[config.mk]
export PLATFORM = ihp-sg13g2
export DESIGN_NAME = systolic_drain_flat
export DESIGN_NICKNAME = d
export VERILOG_FILES = /design/src/rtl/systolic_drain_if.sv /design/src/rtl/systolic_drain.sv /design/src/flat_wrapper.sv
export SDC_FILE = /design/constraint.sdc
export NUM_CORES = 1
export LEC_CHECK = 0
export BUFFER_PORTS_ARGS = -buffer_cell sg13g2_buf_2
export CORE_ASPECT_RATIO = 1.1
export CORE_MARGIN = 20
export CORE_UTILIZATION = 50
export CTS_BUF_LIST = sg13g2_buf_8 sg13g2_buf_16
export CTS_CLUSTER_DIAMETER = 60
export CTS_CLUSTER_SIZE = 5
export DETAILED_ROUTE_END_ITERATION = 10
export GPL_TIMING_DRIVEN = 0
export PLACE_DENSITY_LB_ADDON = 0.05
export SYNTH_ARGS = -nofsm -noshare
export SYNTH_HDL_FRONTEND = slang
export SYNTH_SLANG_ARGS = --single-unit
export TNS_END_PERCENT = 100
[constraint.sdc]
create_clock -name clk -period 1.41 [get_ports clk]
set_input_delay 0.2115 -clock clk [delete_from_list [all_inputs] [get_ports clk]]
set_output_delay 0.2115 -clock clk [all_outputs]
set_load 0.01 [all_outputs]
[src/rtl/systolic_drain_if.sv]
// Stream bundle between the systolic array bottom row, the drain collector and writeback.
// The slave view belongs to the collector; master is the environment that drives it.
interface systolic_drain_if #(
  parameter int unsigned COLS      = 4,
  parameter int unsigned ACC_WIDTH = 32,
  parameter int unsigned DEPTH     = 4
);
  logic [COLS*ACC_WIDTH-1:0]     acc_in;
  logic                          row_valid;
  logic [COLS*ACC_WIDTH-1:0]     out_data;
  logic                          out_valid;
  logic                          out_ready;
  logic [$clog2(DEPTH+1)-1:0]    count;
  logic                          overflow;

  modport slave (
    input  acc_in, row_valid, out_ready,
    output out_data, out_valid, count, overflow
  );

  modport master (
    output acc_in, row_valid, out_ready,
    input  out_data, out_valid, count, overflow
  );
endinterface

[src/rtl/systolic_drain.sv]
// De-skews accumulator results leaving the bottom PE row into full rows and
// buffers them in a small FIFO presented as a valid/ready stream.
module systolic_drain #(
  parameter int unsigned COLS      = 4,
  parameter int unsigned ACC_WIDTH = 32,
  parameter int unsigned DEPTH     = 4
) (
  input  logic             clk,
  input  logic             rst_n,
  input  logic             clr,
  systolic_drain_if.slave  bus
);
  localparam int unsigned W  = COLS * ACC_WIDTH;
  localparam int unsigned PW = $clog2(DEPTH);
  localparam int unsigned CW = $clog2(DEPTH + 1);
  localparam logic [CW-1:0] FULL = CW'(DEPTH);

  logic [COLS-2:0] vld_sr;
  logic            aligned_valid;
  logic [W-1:0]    aligned_row;

  always_ff @(posedge clk or negedge rst_n) begin
    if (!rst_n) begin
      vld_sr <= '0;
    end else if (clr) begin
      vld_sr <= '0;
    end else begin
      vld_sr[0] <= bus.row_valid;
      for (int unsigned i = 1; i < COLS - 1; i++) vld_sr[i] <= vld_sr[i-1];
    end
  end

  assign aligned_valid = vld_sr[COLS-2];

  // Column j needs COLS-1-j stages so that every lane lines up with the last column.
  for (genvar j = 0; j < COLS; j++) begin : g_col
    if (j == COLS - 1) begin : g_pass
      assign aligned_row[j*ACC_WIDTH +: ACC_WIDTH] = bus.acc_in[j*ACC_WIDTH +: ACC_WIDTH];
    end else begin : g_dly
      localparam int unsigned N = COLS - 1 - j;
      logic [ACC_WIDTH-1:0] stage [N];

      always_ff @(posedge clk or negedge rst_n) begin
        if (!rst_n) begin
          for (int unsigned k = 0; k < N; k++) stage[k] <= '0;
        end else if (clr) begin
          for (int unsigned k = 0; k < N; k++) stage[k] <= '0;
        end else begin
          stage[0] <= bus.acc_in[j*ACC_WIDTH +: ACC_WIDTH];
          for (int unsigned k = 1; k < N; k++) stage[k] <= stage[k-1];
        end
      end

      assign aligned_row[j*ACC_WIDTH +: ACC_WIDTH] = stage[N-1];
    end
  end

  logic [W-1:0]    mem [DEPTH];
  logic [PW-1:0]   wr_ptr;
  logic [PW-1:0]   rd_ptr;
  logic [CW-1:0]   cnt;
  logic            ovf;
  logic            full;
  logic            pop;
  logic            push;
  logic            drop;

  assign full = (cnt == FULL);
  assign pop  = (cnt != '0) && bus.out_ready;
  // A full FIFO still accepts the arriving row when the head leaves in the same cycle.
  assign push = aligned_valid && (!full || pop);
  assign drop = aligned_valid && full && !pop;

  always_ff @(posedge clk or negedge rst_n) begin
    if (!rst_n) begin
      wr_ptr <= '0;
      rd_ptr <= '0;
      cnt    <= '0;
      ovf    <= 1'b0;
    end else if (clr) begin
      wr_ptr <= '0;
      rd_ptr <= '0;
      cnt    <= '0;
      ovf    <= 1'b0;
    end else begin
      if (push) wr_ptr <= wr_ptr + 1'b1;
      if (pop)  rd_ptr <= rd_ptr + 1'b1;
      if (push && !pop)      cnt <= cnt + 1'b1;
      else if (pop && !push) cnt <= cnt - 1'b1;
      if (drop) ovf <= 1'b1;
    end
  end

  always_ff @(posedge clk) begin
    if (push && !clr) mem[wr_ptr] <= aligned_row;
  end

  assign bus.out_valid = (cnt != '0);
  assign bus.out_data  = (cnt != '0) ? mem[rd_ptr] : '0;
  assign bus.count     = cnt;
  assign bus.overflow  = ovf;
endmodule

[src/flat_wrapper.sv]
// flat-port wrapper written by rule: the top's interface ports become plain ports
module systolic_drain_flat 
#(
  parameter int unsigned COLS      = 4,
  parameter int unsigned ACC_WIDTH = 32,
  parameter int unsigned DEPTH     = 4
)
  (clk, rst_n, clr, bus_acc_in, bus_row_valid, bus_out_ready, bus_out_data, bus_out_valid, bus_count, bus_overflow);
  systolic_drain_if #(.COLS(COLS), .ACC_WIDTH(ACC_WIDTH), .DEPTH(DEPTH)) bus_i ();
  input  logic clk;
  input  logic rst_n;
  input  logic clr;
  input wire logic [$bits(bus_i.acc_in)-1:0] bus_acc_in;
  input wire logic [$bits(bus_i.row_valid)-1:0] bus_row_valid;
  input wire logic [$bits(bus_i.out_ready)-1:0] bus_out_ready;
  output wire logic [$bits(bus_i.out_data)-1:0] bus_out_data;
  output wire logic [$bits(bus_i.out_valid)-1:0] bus_out_valid;
  output wire logic [$bits(bus_i.count)-1:0] bus_count;
  output wire logic [$bits(bus_i.overflow)-1:0] bus_overflow;
  assign bus_i.acc_in = bus_acc_in;
  assign bus_i.row_valid = bus_row_valid;
  assign bus_i.out_ready = bus_out_ready;
  assign bus_out_data = bus_i.out_data;
  assign bus_out_valid = bus_i.out_valid;
  assign bus_count = bus_i.count;
  assign bus_overflow = bus_i.overflow;
  systolic_drain #(.COLS(COLS), .ACC_WIDTH(ACC_WIDTH), .DEPTH(DEPTH)) u_core (.clk(clk), .rst_n(rst_n), .clr(clr), .bus(bus_i));
endmodule
==> results of run 1 <==
## metal layers
layer	GRT usage (%)	share of wire [%]	up-vias
Metal4	0.00616	0.55	0
Metal5	0	0	-
Metal3	17.2	46	103
Metal1	-	-	9522
Metal2	23.9	53	8101
## kinds of logic after synthesis
logic type / share of synthesized area (%)
buffers and inverters: 4.72
AND/OR/NAND/NOR: 5.90
other: 0.0131
flip-flops: 63.4
AO/OA/AOI/OAI: 0.168
multiplexers: 25.7
XOR/XNOR: 0.0789
## cells in the mapped netlist
| library cell | instances | area [µm²] |
|---|---|---|
| sg13g2_dfrbpq_1 | 715 | 35000 |
| sg13g2_mux2_1 | 513 | 9310 |
| sg13g2_nor2b_1 | 198 | 1800 |
| sg13g2_and2_1 | 130 | 1180 |
| sg13g2_mux4_1 | 128 | 4880 |
| sg13g2_buf_1 | 37 | 269 |
| sg13g2_buf_8 | 34 | 802 |
| sg13g2_buf_2 | 27 | 245 |
| sg13g2_buf_16 | 24 | 1090 |
| sg13g2_buf_4 | 13 | 189 |
| sg13g2_nor2_1 | 7 | 50.8 |
| sg13g2_a21oi_1 | 6 | 54.4 |
| sg13g2_nand2_1 | 4 | 29.0 |
| sg13g2_nand2b_1 | 3 | 27.2 |
| sg13g2_a221oi_1 | 2 | 29.0 |
| sg13g2_and4_1 | 2 | 29.0 |
| sg13g2_nand3_1 | 2 | 18.1 |
| sg13g2_nand4_1 | 2 | 21.8 |
| sg13g2_nor4_2 | 2 | 43.5 |
| sg13g2_or2_1 | 2 | 18.1 |
| sg13g2_xor2_1 | 2 | 29.0 |
| sg13g2_inv_1 | 1 | 5.44 |
| sg13g2_inv_2 | 1 | 7.26 |
| sg13g2_nor2_2 | 1 | 10.9 |
| sg13g2_nor2b_2 | 1 | 12.7 |
| sg13g2_nor4_1 | 1 | 10.9 |
| sg13g2_o21ai_1 | 1 | 9.07 |
| sg13g2_or3_1 | 1 | 12.7 |
| sg13g2_tiehi | 1 | 7.26 |
| sg13g2_xnor2_1 | 1 | 14.5 |
## how the worst min path moves through the flow
stage / startpoint / to / slack, ns / cells after the start
global route: clr / u_core.rd_ptr[1] / 0.04 / 3
floorplan: u_core.g_col[0].g_dly.stage[32] / u_core.aligned_row[0] / 0.25 / 1
detailed placement: u_core.g_col[0].g_dly.stage[55] / u_core.aligned_row[23] / 0.25 / 1
finish: clr / u_core.wr_ptr[1] / 0.08 / 3
global placement: u_core.g_col[1].g_dly.stage[58] / u_core.aligned_row[58] / 0.25 / 1
CTS: clr / u_core.wr_ptr[1] / 0.01 / 3
## flip-flops by register name (all words and copies together), names as in the netlist
name and flops:
u_core.bus.overflow 1, u_core.wr_ptr 2, u_core.bus.count 3, u_core.g_col.g_dly.stage 128, u_core.rd_ptr 2, u_core.aligned_row 64
u_core.mem 512, u_core.vld_sr 3
## stage by stage
step           hold WS, ns  setup WS [ns]  cells  total power [mW]  TNS [ns]
2_1_floorplan        0.246          0.187   2373              30.3         0
3_3_place_gp         0.247          -1.79   2636              30.9   -363.41
3_5_place_dp         0.250         -0.830   2787              31.0   -251.79
4_1_cts             0.0144         -0.347   3162              60.7    -43.94
5_1_grt             0.0412         -0.403   3192              61.9    -49.81
6_report            0.0808         -0.232   3192              60.7    -22.07
## cell type report
type | count | area (µm²) | share of cell area (%)
Tie cell | 512 | 3720 | 4.72
Sequential cell | 715 | 35000 | 44.5
Timing Repair Buffer | 618 | 9730 | 12.4
Inverter | 2 | 12.7 | 0.0161
Buffer | 123 | 3170 | 4.03
Clock buffer | 209 | 9480 | 12.0
Multi-Input combinational cell | 1009 | 17600 | 22.4
Clock inverter | 4 | 23.6 | 0.0299
## placed cells by master, fill, tap and decap left out
cell | netlist | layout
sg13g2_buf_16 | 24 | 308
sg13g2_mux2_1 | 513 | 513
sg13g2_buf_1 | 37 | 109
sg13g2_nor2_1 | 7 | 7
sg13g2_nor2_2 | 1 | 1
sg13g2_tiehi | 1 | 512
sg13g2_a221oi_1 | 2 | 2
sg13g2_buf_8 | 34 | 119
sg13g2_nor4_2 | 2 | 2
sg13g2_inv_1 | 1 | 4
sg13g2_o21ai_1 | 1 | 1
sg13g2_dfrbpq_1 | 715 | 710
sg13g2_or2_1 | 2 | 2
sg13g2_nand2b_1 | 3 | 3
sg13g2_buf_2 | 27 | 262
sg13g2_nand3_1 | 2 | 2
sg13g2_and2_1 | 130 | 109
sg13g2_xor2_1 | 2 | 2
sg13g2_nand4_1 | 2 | 2
sg13g2_nor2b_2 | 1 | 1
sg13g2_dlygate4sd3_1 | 0 | 130
sg13g2_nor4_1 | 1 | 1
sg13g2_xnor2_1 | 1 | 1
sg13g2_and4_1 | 2 | 2
sg13g2_nor2b_1 | 198 | 198
sg13g2_nand2_1 | 4 | 4
sg13g2_or3_1 | 1 | 1
sg13g2_dfrbpq_2 | 0 | 5
sg13g2_inv_2 | 1 | 2
sg13g2_mux4_1 | 128 | 128
sg13g2_a21oi_1 | 6 | 6
sg13g2_buf_4 | 13 | 22
sg13g2_and2_2 | 0 | 21
## power breakdown
group	internal, mW	switching (mW)	total [mW]
Sequential	28.6	0.294	28.9
Combinational	1.52	0.871	2.39
Clock	21.5	7.94	29.4
## worst register-to-register path, delay by kind of cell, from the launching register on
| kind | cells | stage delay (ns) |
|---|---|---|
| buffers and inverters | 8 | 0.62 |
| flip-flops | 1 | 0.19 |
| multiplexers | 1 | 0.16 |
| AND/OR/NAND/NOR | 3 | 0.31 |
## repair_timing
action / CTS / global route
setup endpoints to repair: 594 / 563
resized for setup: 385 / 139
pin swaps: 22 / 41
hold buffers: 130 / 0
setup buffers: 38 / 39
cloned: 0 / 0
hold endpoints to repair: 227 / 0
==> run_summary.xml, run 1 <==
<?xml version="1.0" encoding="UTF-8"?>
<metrics>
  <group name="outcome">
    <metric name="run_status" unit="">complete, but fails checks</metric>
    <metric name="failed_checks" unit="">fanout limit, setup timing</metric>
  </group>
  <group name="worst_setup_path">
    <metric name="critical_path_max_stage_delay" unit="ns">0.22</metric>
    <metric name="cpMostUsedCell" unit="">sg13g2_buf_16</metric>
    <metric name="critical_path.startpoint_type" unit="">flip-flop</metric>
    <metric name="r2r-start" unit="">u_core.bus.count[2]</metric>
    <metric name="rrSetupSlack" unit="ns">-0.01</metric>
    <metric name="r2r.worst_path.cells" unit="">12</metric>
    <metric name="worst-endpoint-arrival" unit="ns">1.43</metric>
    <metric name="critical_path.endpoint" unit="">bus_out_data[55]</metric>
    <metric name="crit_path_cells" unit="">buf_8 &gt; buf_16 &gt; buf_8 &gt; buf_16 &gt; buf_16 &gt; mux4_1 &gt; and2_2 &gt; buf_2</metric>
    <metric name="critPathRequiredTime" unit="ns">1.20</metric>
    <metric name="slowest_stage" unit="">sg13g2_mux4_1</metric>
    <metric name="critical_path_class" unit="">flip-flop to output port</metric>
    <metric name="worstSetupStartpoint" unit="">u_core.rd_ptr[0]</metric>
    <metric name="worst_setup_path_end_kind" unit="">output port</metric>
    <metric name="timing.critical_path.max_delay_family" unit="">buffers and inverters</metric>
    <metric name="crit_buf_inv" unit="">6</metric>
    <metric name="maximum_fanout_along_the_worst_path" unit="">8</metric>
    <metric name="total_number_of_cells_along_the_worst_setup_path" unit="">8</metric>
    <metric name="rr_endpoint" unit="">u_core.mem[2][115]</metric>
  </group>
  <group name="global_route">
    <metric name="first_global_vias" unit="">20200</metric>
    <metric name="grt_max_degree" unit="">17</metric>
    <metric name="antenna_found_initial" unit="">0</metric>
    <metric name="remaining_global_route_overflow" unit="">0</metric>
    <metric name="wire_length_of_the_first_global_routing_pass" unit="µm">160000</metric>
    <metric name="global_route.usage.total" unit="%">10.1</metric>
  </group>
  <group name="hold_path">
    <metric name="worst_min_delay_path_class" unit="">input pin to flip-flop</metric>
  </group>
  <group name="timing">
    <metric name="finalSetupViolCount" unit="">133</metric>
    <metric name="final_min_period_over_clock_period" unit="%">116</metric>
    <metric name="achievable-frequency" unit="MHz">609</metric>
    <metric name="rsz0062_at_grt" unit="">true</metric>
    <metric name="timing.slew.headroom" unit="%">83.5</metric>
    <metric name="timing.final.ws_setup" unit="ns">-0.232</metric>
    <metric name="pins_over_their_fanout_limit" unit="">1</metric>
    <metric name="min_period" unit="ns">1.64</metric>
    <metric name="worst-slew-pin-transition" unit="ns">0.413</metric>
    <metric name="clock_skew" unit="ns">0.0121</metric>
    <metric name="final-hold-violation-count" unit="">0</metric>
    <metric name="final_number_of_max_transition_violations" unit="">0</metric>
  </group>
  <group name="pwr">
    <metric name="power_per_cell_area" unit="nW/µm²">770</metric>
    <metric name="vdd.ir_drop.worst" unit="V">0.0111</metric>
    <metric name="leakagePower" unit="nW">2780</metric>
  </group>
  <group name="route">
    <metric name="initialDrtViolationCount" unit="">705</metric>
    <metric name="drt-wirelength-per-cell" unit="µm">34.0</metric>
    <metric name="drt-vias-per-instance" unit="">5.55</metric>
    <metric name="ant_nets" unit="">0</metric>
    <metric name="totalWireLength" unit="µm">109000</metric>
    <metric name="detail_route.first_pass.iterations" unit="">4</metric>
    <metric name="metal4WireLength" unit="µm">598</metric>
    <metric name="post-route-drc-count" unit="">0</metric>
    <metric name="detail_route.wirelength.metal2" unit="µm">57800</metric>
    <metric name="num_vias" unit="">17700</metric>
    <metric name="metal3WireLength" unit="µm">50200</metric>
  </group>
  <group name="clocking">
    <metric name="cts_num_sinks" unit="">715</metric>
    <metric name="worstSkewPairLatency" unit="ns">0.40</metric>
    <metric name="cts-root-to-sink-buffers" unit="">4</metric>
    <metric name="tritoncts" unit="">built</metric>
    <metric name="htree_levels" unit="">5</metric>
    <metric name="clk_root_buffer_cell" unit="">sg13g2_buf_16</metric>
    <metric name="worst_setup_hold_path_clk_slew" unit="ns">0.02</metric>
    <metric name="tritoncts.num_buffers" unit="">193</metric>
  </group>
  <group name="floorplan">
    <metric name="floorplan.die.width" unit="µm">357</metric>
    <metric name="core_region" unit="µm²">109000</metric>
    <metric name="pin_count" unit="">266</metric>
    <metric name="initial_util" unit="%">50.8</metric>
    <metric name="die_y_extent" unit="µm">389</metric>
    <metric name="die-area" unit="µm²">139000</metric>
    <metric name="floorplan.tapcells" unit="">0</metric>
    <metric name="core.rowCount" unit="">91</metric>
  </group>
  <group name="run">
    <metric name="maxCapViolations" unit="">0</metric>
  </group>
  <group name="layout">
    <metric name="fin_util" unit="%">72.4</metric>
    <metric name="layout.cell_area.non_filler" unit="µm²">78800</metric>
    <metric name="drive_above_1_share" unit="%">23.3</metric>
    <metric name="antenna-diode-count" unit="">0</metric>
    <metric name="filler_cell_count" unit="">4026</metric>
    <metric name="area_growth_from_synthesis_to_final_layout" unit="%">42.7</metric>
    <metric name="finalNetCount" unit="">3307</metric>
  </group>
  <group name="synthesis">
    <metric name="syn_avg_cell_area" unit="µm²">29.7</metric>
    <metric name="seq_area_frac_synth" unit="%">63.4</metric>
    <metric name="ys_ff_latch" unit="">715</metric>
    <metric name="total_number_of_yosys_warnings" unit="">1</metric>
    <metric name="mappedNetlistArea" unit="µm²">55200</metric>
    <metric name="synthDistinctLibCells" unit="">30</metric>
    <metric name="synthCells" unit="">1862</metric>
  </group>
  <group name="placed_design">
    <metric name="gp_congestion" unit="">0.530</metric>
    <metric name="post_placement_cell_area" unit="µm²">62400</metric>
    <metric name="post-dp-hpwl" unit="µm">76200</metric>
    <metric name="numPortBuffers" unit="">263</metric>
  </group>
</metrics>
No activity file was read; power rests on OpenSTA's default activity.
==> inputs of run 2 (changes only) <==
- ABC_AREA: default -> 1
- CORE_MARGIN: 20 -> default
- CORE_UTILIZATION: 50 -> 51
==> run 2 against run 1 <==
Effect of this change:
- hold slack got worse by 0.032 ns
- highest routed layer is now Metal5
- flip-flop and latch count did not move
- global-route usage rose by 3.0 points
- largest cell class unchanged
- wire length rose by 43%
- the flow still finishes with violations (fanout limit, setup timing)
- critical endpoint is now bus_out_data[36]
- synthesized cell count rose by 75%
- register-to-register slack got worse by 0.16 ns
- total power rose by 18%
- clock power barely moved
- largest power group unchanged
- clock-buffer cell count rose by 2
- combinational power rose to 5.4 times the previous value
==> run_summary.xml, run 2 <==
<?xml version="1.0" encoding="UTF-8"?>
<metrics>
  <group name="timing">
    <metric name="pins_over_their_fanout_limit" unit="">1</metric>
    <metric name="final_number_of_max_transition_violations" unit="">0</metric>
    <metric name="achievable-frequency" unit="MHz">551</metric>
    <metric name="clock_skew" unit="ns">0.0290</metric>
    <metric name="final-hold-violation-count" unit="">0</metric>
    <metric name="min_period" unit="ns">1.81</metric>
    <metric name="final_min_period_over_clock_period" unit="%">129</metric>
    <metric name="hold_ws" unit="ns">0.0491</metric>
    <metric name="timing.final.ws_setup" unit="ns">-0.404</metric>
    <metric name="finalSetupViolCount" unit="">557</metric>
    <metric name="rsz0062_at_grt" unit="">true</metric>
    <metric name="worst-slew-pin-transition" unit="ns">0.399</metric>
    <metric name="timing.slew.headroom" unit="%">84.1</metric>
  </group>
  <group name="layout">
    <metric name="area_growth_from_synthesis_to_final_layout" unit="%">52.4</metric>
    <metric name="multi_input_area" unit="µm²">18800</metric>
    <metric name="fin_util" unit="%">78.7</metric>
    <metric name="register_ranked_first_by_flip_flop_count" unit="">u_core.mem</metric>
    <metric name="most_frequent_cells_in_the_layout" unit="">sg13g2_dfrbpq_1 (709), sg13g2_o21ai_1 (642), sg13g2_tiehi (512)</metric>
    <metric name="final_common_cell" unit="">sg13g2_dfrbpq_1</metric>
    <metric name="antenna-diode-count" unit="">0</metric>
    <metric name="seqCellArea" unit="µm²">35000</metric>
    <metric name="filler_cell_count" unit="">4017</metric>
    <metric name="largest_register_ff_count" unit="">512</metric>
    <metric name="drive_above_1_share" unit="%">27.2</metric>
    <metric name="finalNetCount" unit="">4885</metric>
  </group>
  <group name="synthesis">
    <metric name="syn_avg_cell_area" unit="µm²">18.0</metric>
    <metric name="synth.top_cell.area_share" unit="%">59.9</metric>
    <metric name="synthDistinctLibCells" unit="">26</metric>
    <metric name="postSynth.topFlopCell" unit="">sg13g2_dfrbpq_1</metric>
    <metric name="post_synth_top_area_cell" unit="">sg13g2_dfrbpq_1</metric>
    <metric name="synthCells" unit="">3253</metric>
    <metric name="netlist_top_cells_area" unit="">sg13g2_dfrbpq_1 (60%), sg13g2_o21ai_1 (10%), sg13g2_nand2_1 (5.5%)</metric>
    <metric name="seq_area_frac_synth" unit="%">59.9</metric>
    <metric name="mappedNetlistArea" unit="µm²">58500</metric>
    <metric name="post_synth_most_frequent_cells" unit="">sg13g2_dfrbpq_1 (715), sg13g2_o21ai_1 (642), sg13g2_nand2_1 (442)</metric>
    <metric name="synth_most_common_cell" unit="">sg13g2_dfrbpq_1</metric>
    <metric name="ys_ff_latch" unit="">715</metric>
    <metric name="total_number_of_yosys_warnings" unit="">1</metric>
  </group>
  <group name="pwr">
    <metric name="vdd.ir_drop.worst" unit="V">0.0381</metric>
    <metric name="power_per_cell_area" unit="nW/µm²">806</metric>
    <metric name="leakagePower" unit="nW">2520</metric>
    <metric name="report.power.total" unit="mW">71.8</metric>
  </group>
  <group name="route">
    <metric name="initialDrtViolationCount" unit="">1947</metric>
    <metric name="ant_nets" unit="">0</metric>
    <metric name="drt-vias-per-instance" unit="">5.79</metric>
    <metric name="num_vias" unit="">27600</metric>
    <metric name="detail_route.first_pass.iterations" unit="">5</metric>
    <metric name="post-route-drc-count" unit="">0</metric>
    <metric name="drt-wirelength-per-cell" unit="µm">32.6</metric>
    <metric name="totalWireLength" unit="µm">155000</metric>
  </group>
  <group name="worst_setup_path">
    <metric name="worstSetupStartpoint" unit="">u_core.rd_ptr[0]</metric>
    <metric name="worst-endpoint-arrival" unit="ns">1.60</metric>
    <metric name="critical_path_class" unit="">flip-flop to output port</metric>
    <metric name="maximum_fanout_along_the_worst_path" unit="">8</metric>
    <metric name="worst_setup_path_end_kind" unit="">output port</metric>
    <metric name="critPathRequiredTime" unit="ns">1.20</metric>
    <metric name="critical_path.startpoint_type" unit="">flip-flop</metric>
    <metric name="r2r-start" unit="">u_core.bus.count[2]</metric>
  </group>
  <group name="floorplan">
    <metric name="die-area" unit="µm²">140000</metric>
    <metric name="core.rowCount" unit="">93</metric>
    <metric name="pin_count" unit="">266</metric>
    <metric name="core_region" unit="µm²">113000</metric>
    <metric name="floorplan.die.width" unit="µm">358</metric>
    <metric name="initial_util" unit="%">51.6</metric>
    <metric name="floorplan.tapcells" unit="">0</metric>
    <metric name="die_y_extent" unit="µm">390</metric>
  </group>
  <group name="global_route">
    <metric name="global_route.usage.total" unit="%">13.1</metric>
    <metric name="first_global_vias" unit="">26800</metric>
    <metric name="grt_max_degree" unit="">17</metric>
    <metric name="wire_length_of_the_first_global_routing_pass" unit="µm">209000</metric>
    <metric name="remaining_global_route_overflow" unit="">0</metric>
    <metric name="antenna_found_initial" unit="">1</metric>
  </group>
  <group name="clocking">
    <metric name="cts-root-to-sink-buffers" unit="">4</metric>
    <metric name="tritoncts" unit="">built</metric>
    <metric name="tritoncts.num_buffers" unit="">194</metric>
    <metric name="clk_root_buffer_cell" unit="">sg13g2_buf_16</metric>
    <metric name="worstSkewPairLatency" unit="ns">0.42</metric>
    <metric name="htree_levels" unit="">5</metric>
    <metric name="cts_num_sinks" unit="">715</metric>
    <metric name="worst_setup_hold_path_clk_slew" unit="ns">0.02</metric>
  </group>
  <group name="hold_path">
    <metric name="worst_hold_startpoint" unit="">bus_out_ready</metric>
    <metric name="worst_min_delay_path_class" unit="">input pin to flip-flop</metric>
  </group>
  <group name="placed_design">
    <metric name="post-dp-hpwl" unit="µm">103000</metric>
    <metric name="numPortBuffers" unit="">264</metric>
    <metric name="gp_congestion" unit="">0.523</metric>
  </group>
  <group name="run">
    <metric name="maxCapViolations" unit="">0</metric>
  </group>
  <group name="outcome">
    <metric name="failed_checks" unit="">fanout limit, setup timing</metric>
    <metric name="run_status" unit="">complete, but fails checks</metric>
  </group>
</metrics>
run 2: changes by cell type in the layout (fill, tap and decap cells not counted), sizes merged, moves of 129 or more:
cell    delta
a21oi    +258
and2     -130
buf      +321
inv      +265
mux2     -513
nand2    +524
nand2b   +253
nand3    +129
o21ai    +641
run 2: timing repair:
| action | in CTS | in global routing |
|---|---|---|
| gates cloned | 0 | 0 |
| hold buffers | 101 | 0 |
| resized for setup | 579 | 676 |
| pin swaps | 104 | 192 |
| setup endpoints to repair | 653 | 633 |
| setup buffers | 39 | 137 |
| endpoints found under the hold margin | 110 | 0 |
run 2: metrics by stage:
stage | std cells | instance area [µm²] | setup WS, ns | TNS [ns]
after floorplan | 3764 | 62200 | 0.264 | 0
after global placement | 4028 | 64600 | -1.81 | -343.38
after detailed placement | 4293 | 66500 | -1.46 | -626.28
after CTS | 4644 | 81900 | -0.402 | -79.50
after global routing | 4770 | 89100 | -0.588 | -146.25
final | 4770 | 89100 | -0.404 | -65.01
run 2: cells by family after synthesis:
group                  Yosys count  share of synthesized area, %
AO/OA/AOI/OAI                  908                          14.1
buffers and inverters          507                          9.61
flip-flops                     715                          59.9
other                            1                        0.0124
AND/OR/NAND/NOR               1122                          16.3
run 2: metal layers:
layer   vias up  GRT usage (%)  wire (µm)
Metal1    13700              -          -
Metal2    12900           31.1      80300
Metal3     1024           21.7      66500
Metal4       14          0.278       8290
Metal5        -              0        189
run 2: layout make-up:
cell class | instances | area share (%)
Inverter | 268 | 1.66
Tie cell | 512 | 4.17
Multi-Input combinational cell | 2030 | 21.1
Buffer | 226 | 6.99
Timing Repair Buffer | 805 | 16.0
Clock inverter | 3 | 0.0204
Sequential cell | 715 | 39.3
Clock buffer | 211 | 10.7
run 2: worst max-delay path: stages, from the launching register on:
cell and delay, ns:
sg13g2_dfrbpq_2 0.22, sg13g2_inv_4 0.05, sg13g2_buf_16 0.08, sg13g2_buf_1 0.10
sg13g2_buf_8 0.12, sg13g2_buf_8 0.09, sg13g2_buf_8 0.09, sg13g2_o21ai_1 0.17
sg13g2_a21oi_2 0.14, sg13g2_buf_2 0.11
run 2: worst paths after layout:
| check | to | slack [ns] | cells past startpoint |
|---|---|---|---|
| max | bus_out_data[36] | -0.40 | 9 |
| max in group asynchronous | u_core.g_col[0].g_dly.stage[37] | 0.12 | 6 |
| max reg2reg | u_core.mem[0][45] | -0.17 | 17 |
| min reg2reg | u_core.aligned_row[6] | 0.25 | 1 |
| min in group asynchronous | u_core.wr_ptr[1] | 0.12 | 1 |
| min | u_core.rd_ptr[0] | 0.05 | 3 |
run 2: power by group:
group	internal (mW)	total (mW)	switching, mW
sequential	28.8	29.1	0.305
combinational	6.39	12.9	6.54
clock	21.6	29.7	8.15
==> inputs of run 3 (changes only) <==
- clock period: 1.41 -> 1.9 ns (I/O delays scaled with it)
==> run 3 against run 2 <==
Effect of this change:
- critical path depth is 1 higher
- sequential share of layout area rose by 4.7 points
- die area is the same
- largest power group unchanged
- worst setup slack better by 0.49 ns
- highest routed layer unchanged
- first-iteration DRC count fell by 27%
- cell count shrank 3.6%
- global-route usage is 0.30 points lower
- largest cell class unchanged
- the run ends with fanout limit unresolved
- flip-flop and latch count stayed put
- clock skew shrank 0.018 ns
==> run_summary.xml, run 3 (same netlist as run 2, synthesis figures left out) <==
<?xml version="1.0" encoding="UTF-8"?>
<metrics>
  <group name="worst_setup_path">
    <metric name="cpMostUsedCell" unit="">sg13g2_buf_16</metric>
    <metric name="worst_setup_path_end_kind" unit="">output port</metric>
    <metric name="rr_endpoint" unit="">u_core.mem[2][7]</metric>
    <metric name="critical_path_class" unit="">flip-flop to output port</metric>
    <metric name="timing.critical_path.max_delay_family" unit="">buffers and inverters</metric>
    <metric name="worst-endpoint-arrival" unit="ns">1.53</metric>
    <metric name="rrSetupSlack" unit="ns">0.09</metric>
    <metric name="maximum_fanout_along_the_worst_path" unit="">8</metric>
    <metric name="crit_path_cells" unit="">inv_4 &gt; buf_16 &gt; buf_16 &gt; buf_16 &gt; buf_16 &gt; buf_16 &gt; nand2b_1 &gt; nand3_1 &gt; a21oi_2 &gt; buf_2</metric>
    <metric name="critical_path_max_stage_delay" unit="ns">0.22</metric>
    <metric name="r2r-start" unit="">u_core.bus.count[0]</metric>
    <metric name="critPathRequiredTime" unit="ns">1.62</metric>
    <metric name="crit_buf_inv" unit="">7</metric>
    <metric name="r2r.worst_path.cells" unit="">13</metric>
    <metric name="slowest_stage" unit="">sg13g2_dfrbpq_2</metric>
    <metric name="critical_path.startpoint_type" unit="">flip-flop</metric>
    <metric name="worstSetupStartpoint" unit="">u_core.rd_ptr[0]</metric>
  </group>
  <group name="floorplan">
    <metric name="core.rowCount" unit="">93</metric>
    <metric name="floorplan.tapcells" unit="">0</metric>
    <metric name="die_y_extent" unit="µm">390</metric>
    <metric name="die-area" unit="µm²">140000</metric>
    <metric name="core_region" unit="µm²">113000</metric>
    <metric name="floorplan.die.width" unit="µm">358</metric>
    <metric name="pin_count" unit="">266</metric>
    <metric name="initial_util" unit="%">51.6</metric>
  </group>
  <group name="route">
    <metric name="totalWireLength" unit="µm">139000</metric>
    <metric name="drt-vias-per-instance" unit="">5.60</metric>
    <metric name="detail_route.first_pass.iterations" unit="">5</metric>
    <metric name="ant_nets" unit="">0</metric>
    <metric name="num_vias" unit="">25700</metric>
    <metric name="initialDrtViolationCount" unit="">1423</metric>
    <metric name="post-route-drc-count" unit="">0</metric>
    <metric name="drt-wirelength-per-cell" unit="µm">30.3</metric>
  </group>
  <group name="layout">
    <metric name="final_common_cell" unit="">sg13g2_dfrbpq_1</metric>
    <metric name="drive_above_1_share" unit="%">21.0</metric>
    <metric name="register_ranked_first_by_flip_flop_count" unit="">u_core.mem</metric>
    <metric name="layout.cell_area.non_filler" unit="µm²">79500</metric>
    <metric name="most_frequent_cells_in_the_layout" unit="">sg13g2_dfrbpq_1 (712), sg13g2_o21ai_1 (642), sg13g2_tiehi (512)</metric>
    <metric name="finalNetCount" unit="">4714</metric>
    <metric name="filler_cell_count" unit="">4999</metric>
    <metric name="fin_util" unit="%">70.2</metric>
    <metric name="area_growth_from_synthesis_to_final_layout" unit="%">36.1</metric>
    <metric name="antenna-diode-count" unit="">0</metric>
    <metric name="largest_register_ff_count" unit="">512</metric>
  </group>
  <group name="global_route">
    <metric name="antenna_found_initial" unit="">1</metric>
    <metric name="wire_length_of_the_first_global_routing_pass" unit="µm">204000</metric>
    <metric name="first_global_vias" unit="">26400</metric>
    <metric name="global_route.usage.total" unit="%">12.8</metric>
    <metric name="grt_max_degree" unit="">17</metric>
    <metric name="remaining_global_route_overflow" unit="">0</metric>
  </group>
  <group name="hold_path">
    <metric name="worst_hold_path_depth" unit="">2</metric>
    <metric name="worst_min_delay_path_class" unit="">input pin to flip-flop</metric>
    <metric name="worst_hold_path.endpoint" unit="">u_core.g_col[1].g_dly.stage[32]</metric>
    <metric name="worst_hold_startpoint" unit="">bus_acc_in[32]</metric>
  </group>
  <group name="clocking">
    <metric name="tritoncts.num_buffers" unit="">194</metric>
    <metric name="cts-root-to-sink-buffers" unit="">4</metric>
    <metric name="worstSkewPairLatency" unit="ns">0.40</metric>
    <metric name="tritoncts" unit="">built</metric>
    <metric name="cts_num_sinks" unit="">715</metric>
    <metric name="clk_root_buffer_cell" unit="">sg13g2_buf_16</metric>
    <metric name="worst_setup_hold_path_clk_slew" unit="ns">0.02</metric>
    <metric name="htree_levels" unit="">5</metric>
  </group>
  <group name="timing">
    <metric name="worst-slew-pin-transition" unit="ns">0.411</metric>
    <metric name="final-hold-violation-count" unit="">0</metric>
    <metric name="finalSetupViolCount" unit="">0</metric>
    <metric name="setup-tns-final" unit="ns">0</metric>
    <metric name="hold_ws" unit="ns">0.0629</metric>
    <metric name="min_period" unit="ns">1.81</metric>
    <metric name="final_min_period_over_clock_period" unit="%">95.5</metric>
    <metric name="rsz0062_at_grt" unit="">true</metric>
    <metric name="timing.slew.headroom" unit="%">83.6</metric>
    <metric name="clock_skew" unit="ns">0.0115</metric>
    <metric name="final_number_of_max_transition_violations" unit="">0</metric>
    <metric name="pins_over_their_fanout_limit" unit="">1</metric>
    <metric name="achievable-frequency" unit="MHz">551</metric>
  </group>
  <group name="outcome">
    <metric name="run_status" unit="">complete, but fails checks</metric>
    <metric name="failed_checks" unit="">fanout limit</metric>
  </group>
  <group name="run">
    <metric name="maxCapViolations" unit="">0</metric>
  </group>
  <group name="pwr">
    <metric name="report.power.total" unit="mW">51.2</metric>
    <metric name="leakagePower" unit="nW">2810</metric>
    <metric name="power_per_cell_area" unit="nW/µm²">644</metric>
    <metric name="vdd.ir_drop.worst" unit="V">0.0122</metric>
  </group>
  <group name="placed_design">
    <metric name="post_placement_cell_area" unit="µm²">66500</metric>
    <metric name="numPortBuffers" unit="">264</metric>
    <metric name="gp_congestion" unit="">0.523</metric>
    <metric name="post-dp-hpwl" unit="µm">103000</metric>
  </group>
</metrics>
-- run 3: worst max path at each step --
stage	to	slack, ns	cells past startpoint
3_5_place_dp	u_core.mem[2][77]	-1.04	13
3_3_place_gp	u_core.g_col[0].g_dly.stage[71]	-1.39	1
4_1_cts	bus_out_data[95]	-0.05	10
2_1_floorplan	u_core.mem[2][10]	0.75	10
5_1_grt	bus_out_data[92]	-0.07	10
6_report	bus_out_data[92]	0.09	10
-- run 3: per-layer routing --
metal / wire length, µm / GRT usage, % / vias to the layer above
Metal1: - / - / 13400
Metal2: 70900 / 30.1 / 11800
Metal3: 63600 / 21.5 / 607
Metal4: 4940 / 0.206 / 2
Metal5: 32 / 0 / -
-- run 3: metrics by stage --
step | worst slack (ns) | instances
2_1_floorplan | 0.754 | 3764
3_3_place_gp | -1.39 | 4028
3_5_place_dp | -1.04 | 4293
4_1_cts | -0.0518 | 4583
5_1_grt | -0.0652 | 4599
6_report | 0.0860 | 4599
-- run 3: layout make-up --
type	count	area, µm²	share of cell area (%)
flip-flops and latches	715	35000	44.1
multi-input cells	2030	18200	22.9
clock buffers	211	9530	12.0
repair buffers	624	6860	8.62
plain buffers	236	4650	5.85
tie cells	512	3720	4.67
inverters	268	1470	1.85
clock inverters	3	18.1	0.0228
-- run 3: timing repair --
action,4_1_cts,5_1_grt
endpoints found under the setup margin,426,249
gates resized for setup,226,172
endpoints found under the hold margin,75,1
setup buffers,3,16
hold buffers,75,1
pin swaps,8,43
-- run 3: where the power goes --
| group | internal (mW) | switching, mW |
|---|---|---|
| combinational | 3.33 | 4.32 |
| sequential | 21.4 | 0.208 |
| clock | 16.0 | 5.95 |
| total | 40.7 | 10.5 |
-- run 3: worst register-to-register path: stages, from the launching register on --
cell and delay [ns]:
sg13g2_dfrbpq_2 0.21, sg13g2_nor2_2 0.05, sg13g2_buf_2 0.08, sg13g2_a21oi_2 0.08
sg13g2_buf_8 0.10, sg13g2_nand2_2 0.06, sg13g2_nor2_2 0.10, sg13g2_nand2_2 0.08
sg13g2_buf_8 0.12, sg13g2_buf_16 0.09, sg13g2_buf_4 0.20, sg13g2_buf_16 0.13
sg13g2_buf_1 0.21, sg13g2_o21ai_1 0.15
